$ cat src/rtl/alu_multiciclo_pkg.sv
// Shared opcode encodings, FSM states and iterative-unit modes for alu_multiciclo.
package alu_multiciclo_pkg;

  localparam int unsigned OP_WIDTH = 5;

  typedef enum logic [OP_WIDTH-1:0] {
    OP_NOT = 5'd0,
    OP_AND = 5'd1,
    OP_OR  = 5'd2,
    OP_XOR = 5'd3,
    OP_NEG = 5'd4,
    OP_ADD = 5'd5,
    OP_SUB = 5'd6,
    OP_MUL = 5'd7,
    OP_DIV = 5'd8,
    OP_MOD = 5'd9
  } alu_op_e;

  typedef enum logic [1:0] {
    ST_IDLE,
    ST_EXEC,
    ST_BUSY,
    ST_DONE
  } alu_state_e;

  typedef enum logic {
    MODO_MUL = 1'b0,
    MODO_DIV = 1'b1
  } alu_modo_e;

endpackage

$ cat src/rtl/alu_iterativo.sv
// Shared shift/accumulate datapath: unsigned shift-add multiply and restoring
// divide, one bit per cycle over BITS_DATA cycles. Divider path present only
// when ALU_DIV_EN is defined.
module alu_iterativo
  import alu_multiciclo_pkg::*;
#(
  parameter int unsigned BITS_DATA = 32
) (
  input  logic                 clk,
  input  logic                 reset,
  input  logic                 start,
  input  alu_modo_e            modo,
  input  logic [BITS_DATA-1:0] a,
  input  logic [BITS_DATA-1:0] b,
  output logic                 listo,
  output logic [BITS_DATA-1:0] cociente_producto,
  output logic [BITS_DATA-1:0] resto_alto
);

  localparam int unsigned CW = $clog2(BITS_DATA);

  logic [BITS_DATA-1:0]   r_hi;
  logic [BITS_DATA-1:0]   r_lo;
  logic [BITS_DATA-1:0]   r_d;
  logic [CW-1:0]          r_cnt;
  logic                   r_busy;
  logic                   r_listo;
  alu_modo_e              r_modo;

  logic [BITS_DATA:0]     w_mul_sum;
  logic [2*BITS_DATA-1:0] w_next;
`ifdef ALU_DIV_EN
  logic [BITS_DATA:0]     w_div_trial;
`endif

  // Next value of the {hi,lo} pair for one iteration of the active mode.
  // MUL: lo holds the multiplier and shifts right as hi accumulates.
  // DIV: lo holds the dividend shifting into hi (remainder); quotient bits enter lo from the right.
  always_comb begin
    w_next    = {r_hi, r_lo};
    w_mul_sum = {1'b0, r_hi} + (r_lo[0] ? {1'b0, r_d} : '0);
`ifdef ALU_DIV_EN
    w_div_trial = {r_hi, r_lo[BITS_DATA-1]} - {1'b0, r_d};
`endif
    if (r_modo == MODO_MUL) begin
      w_next = {w_mul_sum, r_lo[BITS_DATA-1:1]};
`ifdef ALU_DIV_EN
    end else if (!w_div_trial[BITS_DATA]) begin
      w_next = {w_div_trial[BITS_DATA-1:0], r_lo[BITS_DATA-2:0], 1'b1};
    end else begin
      w_next = {r_hi[BITS_DATA-2:0], r_lo[BITS_DATA-1], r_lo[BITS_DATA-2:0], 1'b0};
`endif
    end
  end

  // Load operands on start, then iterate BITS_DATA times and pulse listo.
  always_ff @(posedge clk) begin
    if (reset) begin
      r_hi    <= '0;
      r_lo    <= '0;
      r_d     <= '0;
      r_cnt   <= '0;
      r_busy  <= 1'b0;
      r_listo <= 1'b0;
      r_modo  <= MODO_MUL;
    end else begin
      r_listo <= 1'b0;
      if (start) begin
        r_busy <= 1'b1;
        r_cnt  <= '0;
        r_hi   <= '0;
        r_modo <= modo;
        r_lo   <= (modo == MODO_MUL) ? b : a;
        r_d    <= (modo == MODO_MUL) ? a : b;
      end else if (r_busy) begin
        {r_hi, r_lo} <= w_next;
        r_cnt        <= r_cnt + 1'b1;
        if (r_cnt == CW'(BITS_DATA-1)) begin
          r_busy  <= 1'b0;
          r_listo <= 1'b1;
        end
      end
    end
  end

  assign listo             = r_listo;
  assign cociente_producto = r_lo;
  assign resto_alto        = r_hi;

endmodule

$ cat src/rtl/alu_multiciclo.sv
// Registered multicycle ALU with valid/ready handshake and C/S/O/Z flags.
// Define ALU_DIV_EN to implement DIV/MOD; otherwise they report op_invalida.
module alu_multiciclo
  import alu_multiciclo_pkg::*;
#(
  parameter int unsigned BITS_DATA = 32,
  parameter int unsigned BITS_OP   = 5
) (
  input  logic                 clk,
  input  logic                 reset,
  input  logic                 entrada_valida,
  output logic                 entrada_lista,
  input  logic [BITS_DATA-1:0] operando_a,
  input  logic [BITS_DATA-1:0] operando_b,
  input  logic [BITS_OP-1:0]   opcode,
  output logic                 salida_valida,
  input  logic                 salida_lista,
  output logic [BITS_DATA-1:0] resultado,
  output logic                 C,
  output logic                 S,
  output logic                 O,
  output logic                 Z,
  output logic                 op_invalida
);

  localparam int unsigned MSB = BITS_DATA - 1;

  alu_state_e           r_state;
  logic [BITS_DATA-1:0] r_a;
  logic [BITS_DATA-1:0] r_b;
  logic [BITS_OP-1:0]   r_op;
  logic [BITS_DATA-1:0] r_res;
  logic                 r_c, r_s, r_o, r_z, r_inv, r_valid;

  logic                 w_acepta;
  logic                 w_es_mul;
  logic                 w_es_div;
  alu_modo_e            w_modo;
  logic                 w_listo;
  logic [BITS_DATA-1:0] w_cp;
  logic [BITS_DATA-1:0] w_ra;
  logic [BITS_DATA:0]   w_sum;
  logic [BITS_DATA:0]   w_dif;
  logic [BITS_DATA-1:0] w_neg;
  logic [BITS_DATA-1:0] w_res;
  logic                 w_c, w_o, w_s, w_z, w_inv;

  assign w_acepta = (r_state == ST_IDLE) && entrada_valida;

  // Decode the incoming opcode to decide whether the iterative unit is started.
  always_comb begin
    w_es_mul = (opcode == BITS_OP'(OP_MUL));
`ifdef ALU_DIV_EN
    w_es_div = (opcode == BITS_OP'(OP_DIV)) || (opcode == BITS_OP'(OP_MOD));
`else
    w_es_div = 1'b0;
`endif
    w_modo = w_es_div ? MODO_DIV : MODO_MUL;
  end

  alu_iterativo #(
    .BITS_DATA(BITS_DATA)
  ) u_iterativo (
    .clk               (clk),
    .reset             (reset),
    .start             (w_acepta && (w_es_mul || w_es_div)),
    .modo              (w_modo),
    .a                 (operando_a),
    .b                 (operando_b),
    .listo             (w_listo),
    .cociente_producto (w_cp),
    .resto_alto        (w_ra)
  );

  // Result and flags for the captured opcode; iterative ops read the sub-unit outputs.
  always_comb begin
    w_sum = {1'b0, r_a} + {1'b0, r_b};
    w_dif = {1'b0, r_a} - {1'b0, r_b};
    w_neg = '0 - r_a;
    w_res = '0;
    w_c   = 1'b0;
    w_o   = 1'b0;
    w_inv = 1'b0;
    case (r_op)
      BITS_OP'(OP_NOT): w_res = ~r_a;
      BITS_OP'(OP_AND): w_res = r_a & r_b;
      BITS_OP'(OP_OR):  w_res = r_a | r_b;
      BITS_OP'(OP_XOR): w_res = r_a ^ r_b;
      BITS_OP'(OP_NEG): begin
        w_res = w_neg;
        w_o   = r_a[MSB] && (r_a[MSB-1:0] == '0);
      end
      BITS_OP'(OP_ADD): begin
        {w_c, w_res} = w_sum;
        w_o = (r_a[MSB] == r_b[MSB]) && (w_sum[MSB] != r_a[MSB]);
      end
      BITS_OP'(OP_SUB): begin
        {w_c, w_res} = w_dif;
        w_o = (r_a[MSB] != r_b[MSB]) && (w_dif[MSB] != r_a[MSB]);
      end
      BITS_OP'(OP_MUL): begin
        w_res = w_cp;
        w_c   = |w_ra;
        w_o   = |w_ra;
      end
`ifdef ALU_DIV_EN
      BITS_OP'(OP_DIV): begin
        w_res = w_cp;
        w_o   = (r_b == '0);
      end
      BITS_OP'(OP_MOD): begin
        w_res = w_ra;
        w_o   = (r_b == '0);
      end
`endif
      default: w_inv = 1'b1;
    endcase
    w_s = ~w_inv & w_res[MSB];
    w_z = ~w_inv & ~|w_res;
  end

  // Control FSM with registered outputs: capture at accept, compute, hold until released.
  always_ff @(posedge clk) begin
    if (reset) begin
      r_state <= ST_IDLE;
      r_a     <= '0;
      r_b     <= '0;
      r_op    <= '0;
      r_res   <= '0;
      r_c     <= 1'b0;
      r_s     <= 1'b0;
      r_o     <= 1'b0;
      r_z     <= 1'b0;
      r_inv   <= 1'b0;
      r_valid <= 1'b0;
    end else begin
      case (r_state)
        ST_IDLE: begin
          if (w_acepta) begin
            r_a     <= operando_a;
            r_b     <= operando_b;
            r_op    <= opcode;
            r_state <= (w_es_mul || w_es_div) ? ST_BUSY : ST_EXEC;
          end
        end
        ST_EXEC, ST_BUSY: begin
          if (r_state == ST_EXEC || w_listo) begin
            r_res   <= w_res;
            r_c     <= w_c;
            r_s     <= w_s;
            r_o     <= w_o;
            r_z     <= w_z;
            r_inv   <= w_inv;
            r_valid <= 1'b1;
            r_state <= ST_DONE;
          end
        end
        ST_DONE: begin
          if (salida_lista) begin
            r_valid <= 1'b0;
            r_inv   <= 1'b0;
            r_state <= ST_IDLE;
          end
        end
        default: r_state <= ST_IDLE;
      endcase
    end
  end

  assign entrada_lista = (r_state == ST_IDLE);
  assign salida_valida = r_valid;
  assign resultado     = r_res;
  assign C             = r_c;
  assign S             = r_s;
  assign O             = r_o;
  assign Z             = r_z;
  assign op_invalida   = r_inv;

endmodule

$ cat config.mk
export PLATFORM = asap7
export DESIGN_NAME = alu_multiciclo
export DESIGN_NICKNAME = d
export VERILOG_FILES = /design/src/rtl/alu_multiciclo_pkg.sv /design/src/rtl/alu_iterativo.sv /design/src/rtl/alu_multiciclo.sv
export SDC_FILE = /design/constraint.sdc
export NUM_CORES = 1
export LEC_CHECK = 0
export BUFFER_PORTS_ARGS = -buffer_cell BUFx2_ASAP7_75t_R
export CAP_MARGIN = 20
export CORE_ASPECT_RATIO = 1.4
export CORE_MARGIN = 1.5
export CORE_UTILIZATION = 60
export CORNER = BC
export CTS_CLUSTER_SIZE = 30
export DETAILED_ROUTE_END_ITERATION = 10
export HOLD_SLACK_MARGIN = 5.0
export PLACE_DENSITY = 0.79
export SLEW_MARGIN = 20
export SYNTH_ARGS = -nofsm -noshare
export SYNTH_HDL_FRONTEND = slang
export SYNTH_HIERARCHICAL = 1
export SYNTH_MINIMUM_KEEP_SIZE = 0
export SYNTH_SLANG_ARGS = --single-unit
$ cat constraint.sdc
# times in ps, capacitances in fF
create_clock -name clk -period 580 [get_ports clk]
set_input_delay 58 -clock clk [delete_from_list [all_inputs] [get_ports clk]]
set_output_delay 58 -clock clk [all_outputs]
set_load 1 [all_outputs]
==> results_tabular.tex, run 1 <==
\begin{tabular}{lr}
\hline
Metric & Value \\
\hline
\multicolumn{2}{l}{\textbf{Power}} \\
Fraction of power consumed by combinational cells & 44.5\% \\
Fraction of power spent switching nets & 37.09\% \\
PwrDens & 6216 nW/um\^{}2 \\
Seq pwr share & 34.2\% \\
Internal power & 1.263 mW \\
Clock share of power & 21.3\% \\
NetSw & 0.7448 mW \\
Max IR drop VDD & 2.679 mV \\
Leakage & 218.3 nW \\
Power Total & 2.008 mW \\
\multicolumn{2}{l}{\textbf{Global route}} \\
Pin count of the biggest net entering global routing & 116 \\
Remaining global-route overflow & 0 \\
Via count of the first global-routing pass & 22986 \\
All-layer global routing usage & 13.61\% \\
First-pass GRT wire length & 12.26 mm \\
\multicolumn{2}{l}{\textbf{Worst setup path}} \\
Data arrival time of the critical path & 501 ps \\
Startpoint types & flop \\
Endpoint class of the critical path & flop \\
Crit path max fanout & 20 \\
Critical path class & reg2reg \\
Worst EP required & 633 ps \\
\multicolumn{2}{l}{\textbf{Clock tree}} \\
Root Buffer & BUFx8 \\
Worst skew pair latency & 64 ps \\
Postcts setup bufs & 0 \\
TritonCTS clock tree & built \\
Cts bufs inserted & 13 \\
Maximum count of clock buffers along a single path & 3 \\
Number of cells upsized or downsized after cts & 0 \\
Maximum level of the CTS H-tree & 1 \\
Sink count of the clock tree & 212 \\
Clock transition at the register clock pins on the worst setup and hold paths after CTS & 18 ps \\
Number of buffers inserted by hold repair at cts & 0 \\
\multicolumn{2}{l}{\textbf{Timing}} \\
Crit path time final & 448.2 ps \\
Final clock skew & 6.351 ps \\
Slew Limit Fails & 0 \\
Hold violation total from the final report & 0 \\
Setup repair after global routing missed its margin & false \\
Remaining max-slew budget at the tightest pin & 25.22\% \\
Fmax & 2.231 GHz \\
Post-Route Setup TNS & 0 ps \\
Setup violations, final & 0 \\
Slew of the pin with the lowest slew margin & 239.3 ps \\
Fraction of the cycle the final worst path needs & 77.27\% \\
Worst-case setup margin in the final layout & 131.8 ps \\
\multicolumn{2}{l}{\textbf{Final layout}} \\
Multi-input combinational cell area & 226.2 sq um \\
Most common cell after layout, fill and taps aside & INVx1 \\
Count of nets after finishing & 2756 \\
Share of final-layout standard cells stronger than drive strength 1 & 36.70\% \\
Filler Cells Inserted & 2877 \\
Ant. Diodes & 0 \\
Layout area overhead & 0.2218\% \\
Post-Layout Cell Count & 2886 \\
Storage cell area & 61.85 sq um \\
Most used cells in the layout excluding fill and tap cells & INVx1, OA211x2, AO21x1, DFFHQNx1, NAND2x1 \\
Post-layout util & 60.60\% \\
\multicolumn{2}{l}{\textbf{Place}} \\
Placer's final routability congestion estimate & 0.6711 \\
Port-buffer cells & 111 \\
Place WS & 144.0 ps \\
Total half-perimeter wirelength after legalization and detailed placement & 6.420 mm \\
Number of placed instances with taps included & 2865 \\
\multicolumn{2}{l}{\textbf{Floorplan}} \\
\# rows & 101 \\
Count of boundary I/O pins & 112 \\
X dimension of the die & 22.59 microns \\
DIE AREA & 687.3 sq um \\
Vertical die dimension & 30.43 microns \\
Effective utilization at floorplan & 60.47\% \\
Floorplan Core Area & 533.1 sq um \\
\multicolumn{2}{l}{\textbf{Logic synthesis}} \\
Post-synth top flop & DFFHQNx1 \\
Sequential element share of the synthesized area & 19.18\% \\
Cell types occupying the most area after synthesis & DFFHQNx1, OA211x2, XNOR2x2, AO21x1, NAND2x1 \\
Share of flip-flops with an asynchronous set or reset after synthesis & 0\% \\
Area leader, netlist & DFFHQNx1 \\
Yosys synthesis warning count & 33 \\
\#FFs+latches synth & 212 \\
Post-synth design cell area & 322.3 sq um \\
Post-synth top area share & 19.18\% \\
Number of instances in the synthesized netlist & 2795 \\
Post-Syn Area per Cell & 0.1153 sq um \\
Post-synthesis cell type count & 53 \\
\multicolumn{2}{l}{\textbf{Drt}} \\
DRT iter0 DRCs & 958 \\
Vias per inst & 9.115 \\
First-pass DRT Iterations & 4 \\
M4 routed wirelength & 912 microns \\
Wire length the detailed router placed on M2 & 2.621 mm \\
Total vias in the final route & 26307 \\
M3 wirelength from detailed routing & 4.315 mm \\
Drt total wl & 8.229 mm \\
Routed length per instance & 2.851 microns \\
Final antenna-violating net count & 0 \\
Detailed-route DRC error count & 0 \\
\multicolumn{2}{l}{\textbf{Run}} \\
Max-cap violation count & 0 \\
\multicolumn{2}{l}{\textbf{Run status}} \\
Result of the run & finished clean \\
\multicolumn{2}{l}{\textbf{Min path}} \\
Worst min path class & in2reg \\
\hline
\end{tabular}
[final cells by class]
type	count	area share, %
timing repair buffer	129	3.146
tie	3	0.04062
multi-input combinational	2002	70.02
inverter	318	4.333
clock buffer	18	1.444
clock inverter	2	0.05416
tap	202	1.823
sequential	212	19.14
[layer usage]
layer | global-route usage (%) | share of wire (%) | up-vias
M1 | - | - | 9701
M4 | 2.048 | 11 | 269
M5 | 3.678 | 4.2 | 11
M2 | 29.12 | 32 | 14210
M6 | 0.07135 | 0.16 | 4
M3 | 30.45 | 52 | 2112
M7 | 0.3070 | 0.26 | -
[path summary, 6_finish.rpt]
| kind | slack (ps) | to | start | depth (start not counted) |
|---|---|---|---|---|
| max reg2reg | 132 | Z$_SDFFE_PP0P_ | r_op[2]$_SDFFE_PP0P_ | 11 |
| min reg2reg | 40 | resultado[23]$_SDFFE_PP0P_ | resultado[23]$_SDFFE_PP0P_ | 1 |
| min | 15 | r_op[2]$_SDFFE_PP0P_ | opcode[2] | 2 |
| max | 132 | Z$_SDFFE_PP0P_ | r_op[2]$_SDFFE_PP0P_ | 11 |
[power by group through the flow]
stage / combinational [mW] / sequential [mW] / clock [mW]
2_1_floorplan: 0.832 / 0.648 / 0
3_3_place_gp: 0.869 / 0.702 / 0
3_5_place_dp: 0.877 / 0.704 / 0
4_1_cts: 0.879 / 0.686 / 0.430
5_1_grt: 0.918 / 0.690 / 0.442
6_report: 0.894 / 0.687 / 0.427
[Yosys cell counts (82+ instances only)]
master / n
OR2x2: 82
AND3x1: 106
AO21x1: 222
NAND2x1: 199
BUFx2: 218
XNOR2x2: 142
OA211x2: 238
AND2x2: 104
OA21x2: 103
DFFHQNx1: 212
INVx1: 314
OR3x1: 128
[flip-flops by register name (all words and copies together) (netlist names), 2 cells and up]
name and cells:
r_op 5, resultado 32, r_b 32, u_iterativo/cociente_producto 32, u_iterativo/r_d 32, r_a 32
r_state 2, u_iterativo/resto_alto 32, u_iterativo/r_cnt 5
[through the flow]
step	area, sq um	hold WS, ps
after floorplan	322.4	39.04
after global placement	317.7	40.34
after detailed placement	317.9	40.36
after CTS	322.7	12.28
after global routing	323.1	11.20
final	323.1	14.54
[worst max-delay path: stages, from the launching register on]
cell      delay (ps)
DFFHQNx1          62
AND3x1            54
NAND2x1           65
AND3x1            24
OA211x2           23
AND4x1            23
AND4x1            24
AND5x1            32
AND5x1            33
AND5x1            33
AND5x1            31
AO21x2            15
[logic make-up (layout without fill, tap and decap cells)]
logic type | after synthesis | after routing | share of synthesized area, %
AO/OA/AOI/OAI | 899 | 899 | 33.82
AND/OR/NAND/NOR | 864 | 864 | 24.77
buffers and inverters | 580 | 467 | 10.66
flip-flops | 212 | 212 | 19.18
XOR/XNOR | 186 | 186 | 9.317
adder cells (fa/ha/maj) | 53 | 53 | 2.248
other | 1 | 3 | 0.01357
Power figures use the tool's default switching activity.
==> inputs of run 2 (changes only) <==
--- a/config.mk
+++ b/config.mk
@@ -5,6 +5,7 @@
 export SDC_FILE = /design/constraint.sdc
 export NUM_CORES = 1
 export LEC_CHECK = 0
+export ABC_AREA = 1
 export BUFFER_PORTS_ARGS = -buffer_cell BUFx2_ASAP7_75t_R
 export CAP_MARGIN = 20
 export CORE_ASPECT_RATIO = 1.4
==> constraint.sdc (replaced) <==
# times in ps, capacitances in fF
create_clock -name clk -period 460 [get_ports clk]
set_input_delay 46 -clock clk [delete_from_list [all_inputs] [get_ports clk]]
set_output_delay 46 -clock clk [all_outputs]
set_load 1 [all_outputs]
==> run 2 against run 1 <==
Compared with the run above: clock-buffer cell count shrank 3; worst setup slack lost 96 ps; hold slack lost 4.9 ps; synthesized cell count grew 3.6%; sequential power grew 47%; sequential share of layout area shrank 0.70 points; global-route usage shrank 0.34 points; area after synthesis shrank 0.39%; critical path depth grew 10; largest cell class unchanged; cell area grew 3.7%; critical endpoint unchanged; critical path type unchanged; via count shrank 6.4%; maximum frequency grew 5.8%.
==> results_tabular.tex, run 2 <==
\begin{tabular}{lr}
\hline
Metric & Value \\
\hline
\multicolumn{2}{l}{\textbf{Final layout}} \\
Layout area overhead & 4.386\% \\
Most common cell after layout, fill and taps aside & INVx1 \\
Count of nets after finishing & 3051 \\
Ant. Diodes & 0 \\
Share of final-layout standard cells stronger than drive strength 1 & 30.91\% \\
Most used cells in the layout excluding fill and tap cells & INVx1, OA21x2, NOR2x1, NAND2x1, AOI21x1 \\
\multicolumn{2}{l}{\textbf{Worst setup path}} \\
Most Frequent Cell on Critical Path & NOR2x1 \\
Chain of cells forming the critical path & NOR2x1 > INVx1 > OAI21x1 > INVx1 > NOR2x1 > OAI21x1 > AOI21x1 > NAND2x1 > AND2x2 > INVx1 > AO221x1 > FAx1 > NOR2x1 > OR4x1 > AOI21x1 > NAND2x1 > NOR2x1 > NAND2x1 > NOR2x1 > NAND2x1 > AOI21x1 \\
Crit path max fanout & 8 \\
Worst EP required & 508 ps \\
Crit-path slowest cell & DFFHQNx1 \\
Critical path class & reg2reg \\
Data arrival time of the critical path & 472 ps \\
Endpoint class of the critical path & flop \\
Startpoint types & flop \\
CP max stage delay & 64 ps \\
Critical path buffers and inverters & 3 \\
Top Family by Delay on Critical Path & simple AND/OR/NAND/NOR gates \\
\multicolumn{2}{l}{\textbf{Global route}} \\
Pin count of the biggest net entering global routing & 65 \\
All-layer global routing usage & 13.27\% \\
First-pass GRT wire length & 11.85 mm \\
Remaining global-route overflow & 0 \\
Via count of the first global-routing pass & 22949 \\
\multicolumn{2}{l}{\textbf{Power}} \\
NetSw & 1.854 mW \\
Clock share of power & 13.8\% \\
Max IR drop VDD & 4.664 mV \\
Internal power & 2.067 mW \\
Leakage & 224.1 nW \\
PwrDens & 11700 nW/um\^{}2 \\
Seq pwr share & 25.7\% \\
Fraction of power consumed by combinational cells & 60.5\% \\
Fraction of power spent switching nets & 47.27\% \\
\multicolumn{2}{l}{\textbf{Logic synthesis}} \\
Share of flip-flops with an asynchronous set or reset after synthesis & 0\% \\
Yosys synthesis warning count & 33 \\
Post-Syn Area per Cell & 0.1109 sq um \\
Post-synthesis cell type count & 44 \\
Cell types occupying the most area after synthesis & DFFHQNx1, OA21x2, AOI21x1, NOR2x1, NAND2x1 \\
Sequential element share of the synthesized area & 19.25\% \\
Area leader, netlist & DFFHQNx1 \\
Post-synth top flop & DFFHQNx1 \\
Post-synth top area share & 19.25\% \\
Most numerous cell in the Yosys netlist & INVx1 \\
Post-synth design cell area & 321.1 sq um \\
Most frequent cells after synthesis & INVx1, OA21x2, NOR2x1 \\
\#FFs+latches synth & 212 \\
Number of instances in the synthesized netlist & 2895 \\
\multicolumn{2}{l}{\textbf{Clock tree}} \\
Root Buffer & BUFx8 \\
Sink count of the clock tree & 212 \\
Cts bufs inserted & 13 \\
Clock transition at the register clock pins on the worst setup and hold paths after CTS & 17 ps \\
Maximum level of the CTS H-tree & 1 \\
TritonCTS clock tree & built \\
Postcts setup bufs & 0 \\
Maximum count of clock buffers along a single path & 3 \\
Worst skew pair latency & 64 ps \\
\multicolumn{2}{l}{\textbf{Drt}} \\
Detailed-route DRC error count & 0 \\
Drt total wl & 7.735 mm \\
First-pass DRT Iterations & 5 \\
Total vias in the final route & 24629 \\
Wire length the detailed router placed on M2 & 2.509 mm \\
M3 wirelength from detailed routing & 4.243 mm \\
M4 routed wirelength & 686 microns \\
DRT iter0 DRCs & 462 \\
Final antenna-violating net count & 0 \\
Vias per inst & 7.745 \\
Routed length per instance & 2.432 microns \\
\multicolumn{2}{l}{\textbf{Timing}} \\
Post-Route Setup TNS & 0 ps \\
Hold slack & 9.659 ps \\
Setup violations, final & 0 \\
Fmax & 2.360 GHz \\
Setup repair after global routing missed its margin & false \\
Hold violation total from the final report & 0 \\
Fraction of the cycle the final worst path needs & 92.12\% \\
Slew Limit Fails & 0 \\
Final clock skew & 5.788 ps \\
Crit path time final & 423.7 ps \\
Remaining max-slew budget at the tightest pin & 47.73\% \\
Slew of the pin with the lowest slew margin & 167.3 ps \\
\multicolumn{2}{l}{\textbf{Floorplan}} \\
Floorplan Core Area & 526.3 sq um \\
DIE AREA & 684.8 sq um \\
Effective utilization at floorplan & 61.00\% \\
X dimension of the die & 22.55 microns \\
\# rows & 100 \\
Count of boundary I/O pins & 112 \\
Vertical die dimension & 30.37 microns \\
\multicolumn{2}{l}{\textbf{Min path}} \\
Worst min path class & in2reg \\
\multicolumn{2}{l}{\textbf{Place}} \\
Port-buffer cells & 111 \\
Total half-perimeter wirelength after legalization and detailed placement & 6.387 mm \\
Placer's final routability congestion estimate & 0.6249 \\
\multicolumn{2}{l}{\textbf{Run status}} \\
Result of the run & finished clean \\
\multicolumn{2}{l}{\textbf{Run}} \\
Max-cap violation count & 0 \\
\hline
\end{tabular}
run 2: cell types whose count changed in the layout (fill, tap and decap cells not counted), sizes merged, moves of 126 or more:
cell / change
OAI21: +130
NAND2: +130
NOR2: +264
OA211: -230
OR3: -126
OA21: +205
XNOR2: -130
AOI21: +209
run 2: through the flow:
step | power (mW) | utilization, % | cell area (sq um) | cells | setup WS, ps
after global routing | 4.033 | 63.68 | 335.2 | 3180 | 28.37
final | 3.921 | 63.68 | 335.2 | 3180 | 36.27
after global placement | 3.341 | 61.79 | 325.2 | 3089 | 56.47
after detailed placement | 3.370 | 61.79 | 325.2 | 3089 | 53.69
after floorplan | 3.108 | - | 321.2 | 2897 | 77.89
after CTS | 3.904 | 63.68 | 335.2 | 3180 | 45.43
run 2: final timing paths:
| path | startpoint | to | slack (ps) | cells after the start |
|---|---|---|---|---|
| max | r_a[2]$_SDFFE_PP0P_ | Z$_SDFFE_PP0P_ | 36 | 21 |
| min | opcode[1] | r_op[1]$_SDFFE_PP0P_ | 10 | 3 |
| max reg2reg | r_a[2]$_SDFFE_PP0P_ | Z$_SDFFE_PP0P_ | 36 | 21 |
| min reg2reg | resultado[30]$_SDFFE_PP0P_ | resultado[30]$_SDFFE_PP0P_ | 41 | 1 |
run 2: what timing repair did:
item,in CTS,in global routing
gates resized for setup,0,0
endpoints found under the hold margin,70,0
hold buffers,70,0
run 2: worst min-delay path, delay by kind of cell:
kind	cells	cell delay [ps]
AOI/OAI and AO/OA	1	16
buffers and inverters	2	24
run 2: layout make-up:
cell class	count	area, sq um
Timing Repair Buffer	213	16.17
Tie cell	3	0.1312
Fill cell	2838	191.2
Clock inverter	6	0.5395
Inverter	438	19.61
Tap cell	200	5.832
Clock buffer	15	4.287
Multi-Input combinational cell	2093	226.8
Sequential cell	212	61.83
run 2: logic make-up after synthesis:
family,Yosys count,share of synthesized area [%]
compound gates,1014,34.54
simple gates,942,29.19
buf+inv,589,10.11
flops,212,19.25
xor+xnor,129,6.471
fa+ha+maj,8,0.4178
other cells,1,0.01362
run 2: routing by layer:
layer  GRT usage (%)  part of all wire (%)
M2             27.51                    32
M7                 0                     0
M6                 0                     0
M3             31.14                    55
M4             1.505                   8.9
M5             3.302                   3.8
run 2: power by group through the flow:
stage	combinational [mW]	sequential (mW)	clock (mW)
final	2.37	1.01	0.539
after global routing	2.46	1.02	0.561
after CTS	2.35	1.01	0.542
after detailed placement	2.34	1.03	0
after global placement	2.31	1.03	0
after floorplan	2.16	0.952	0
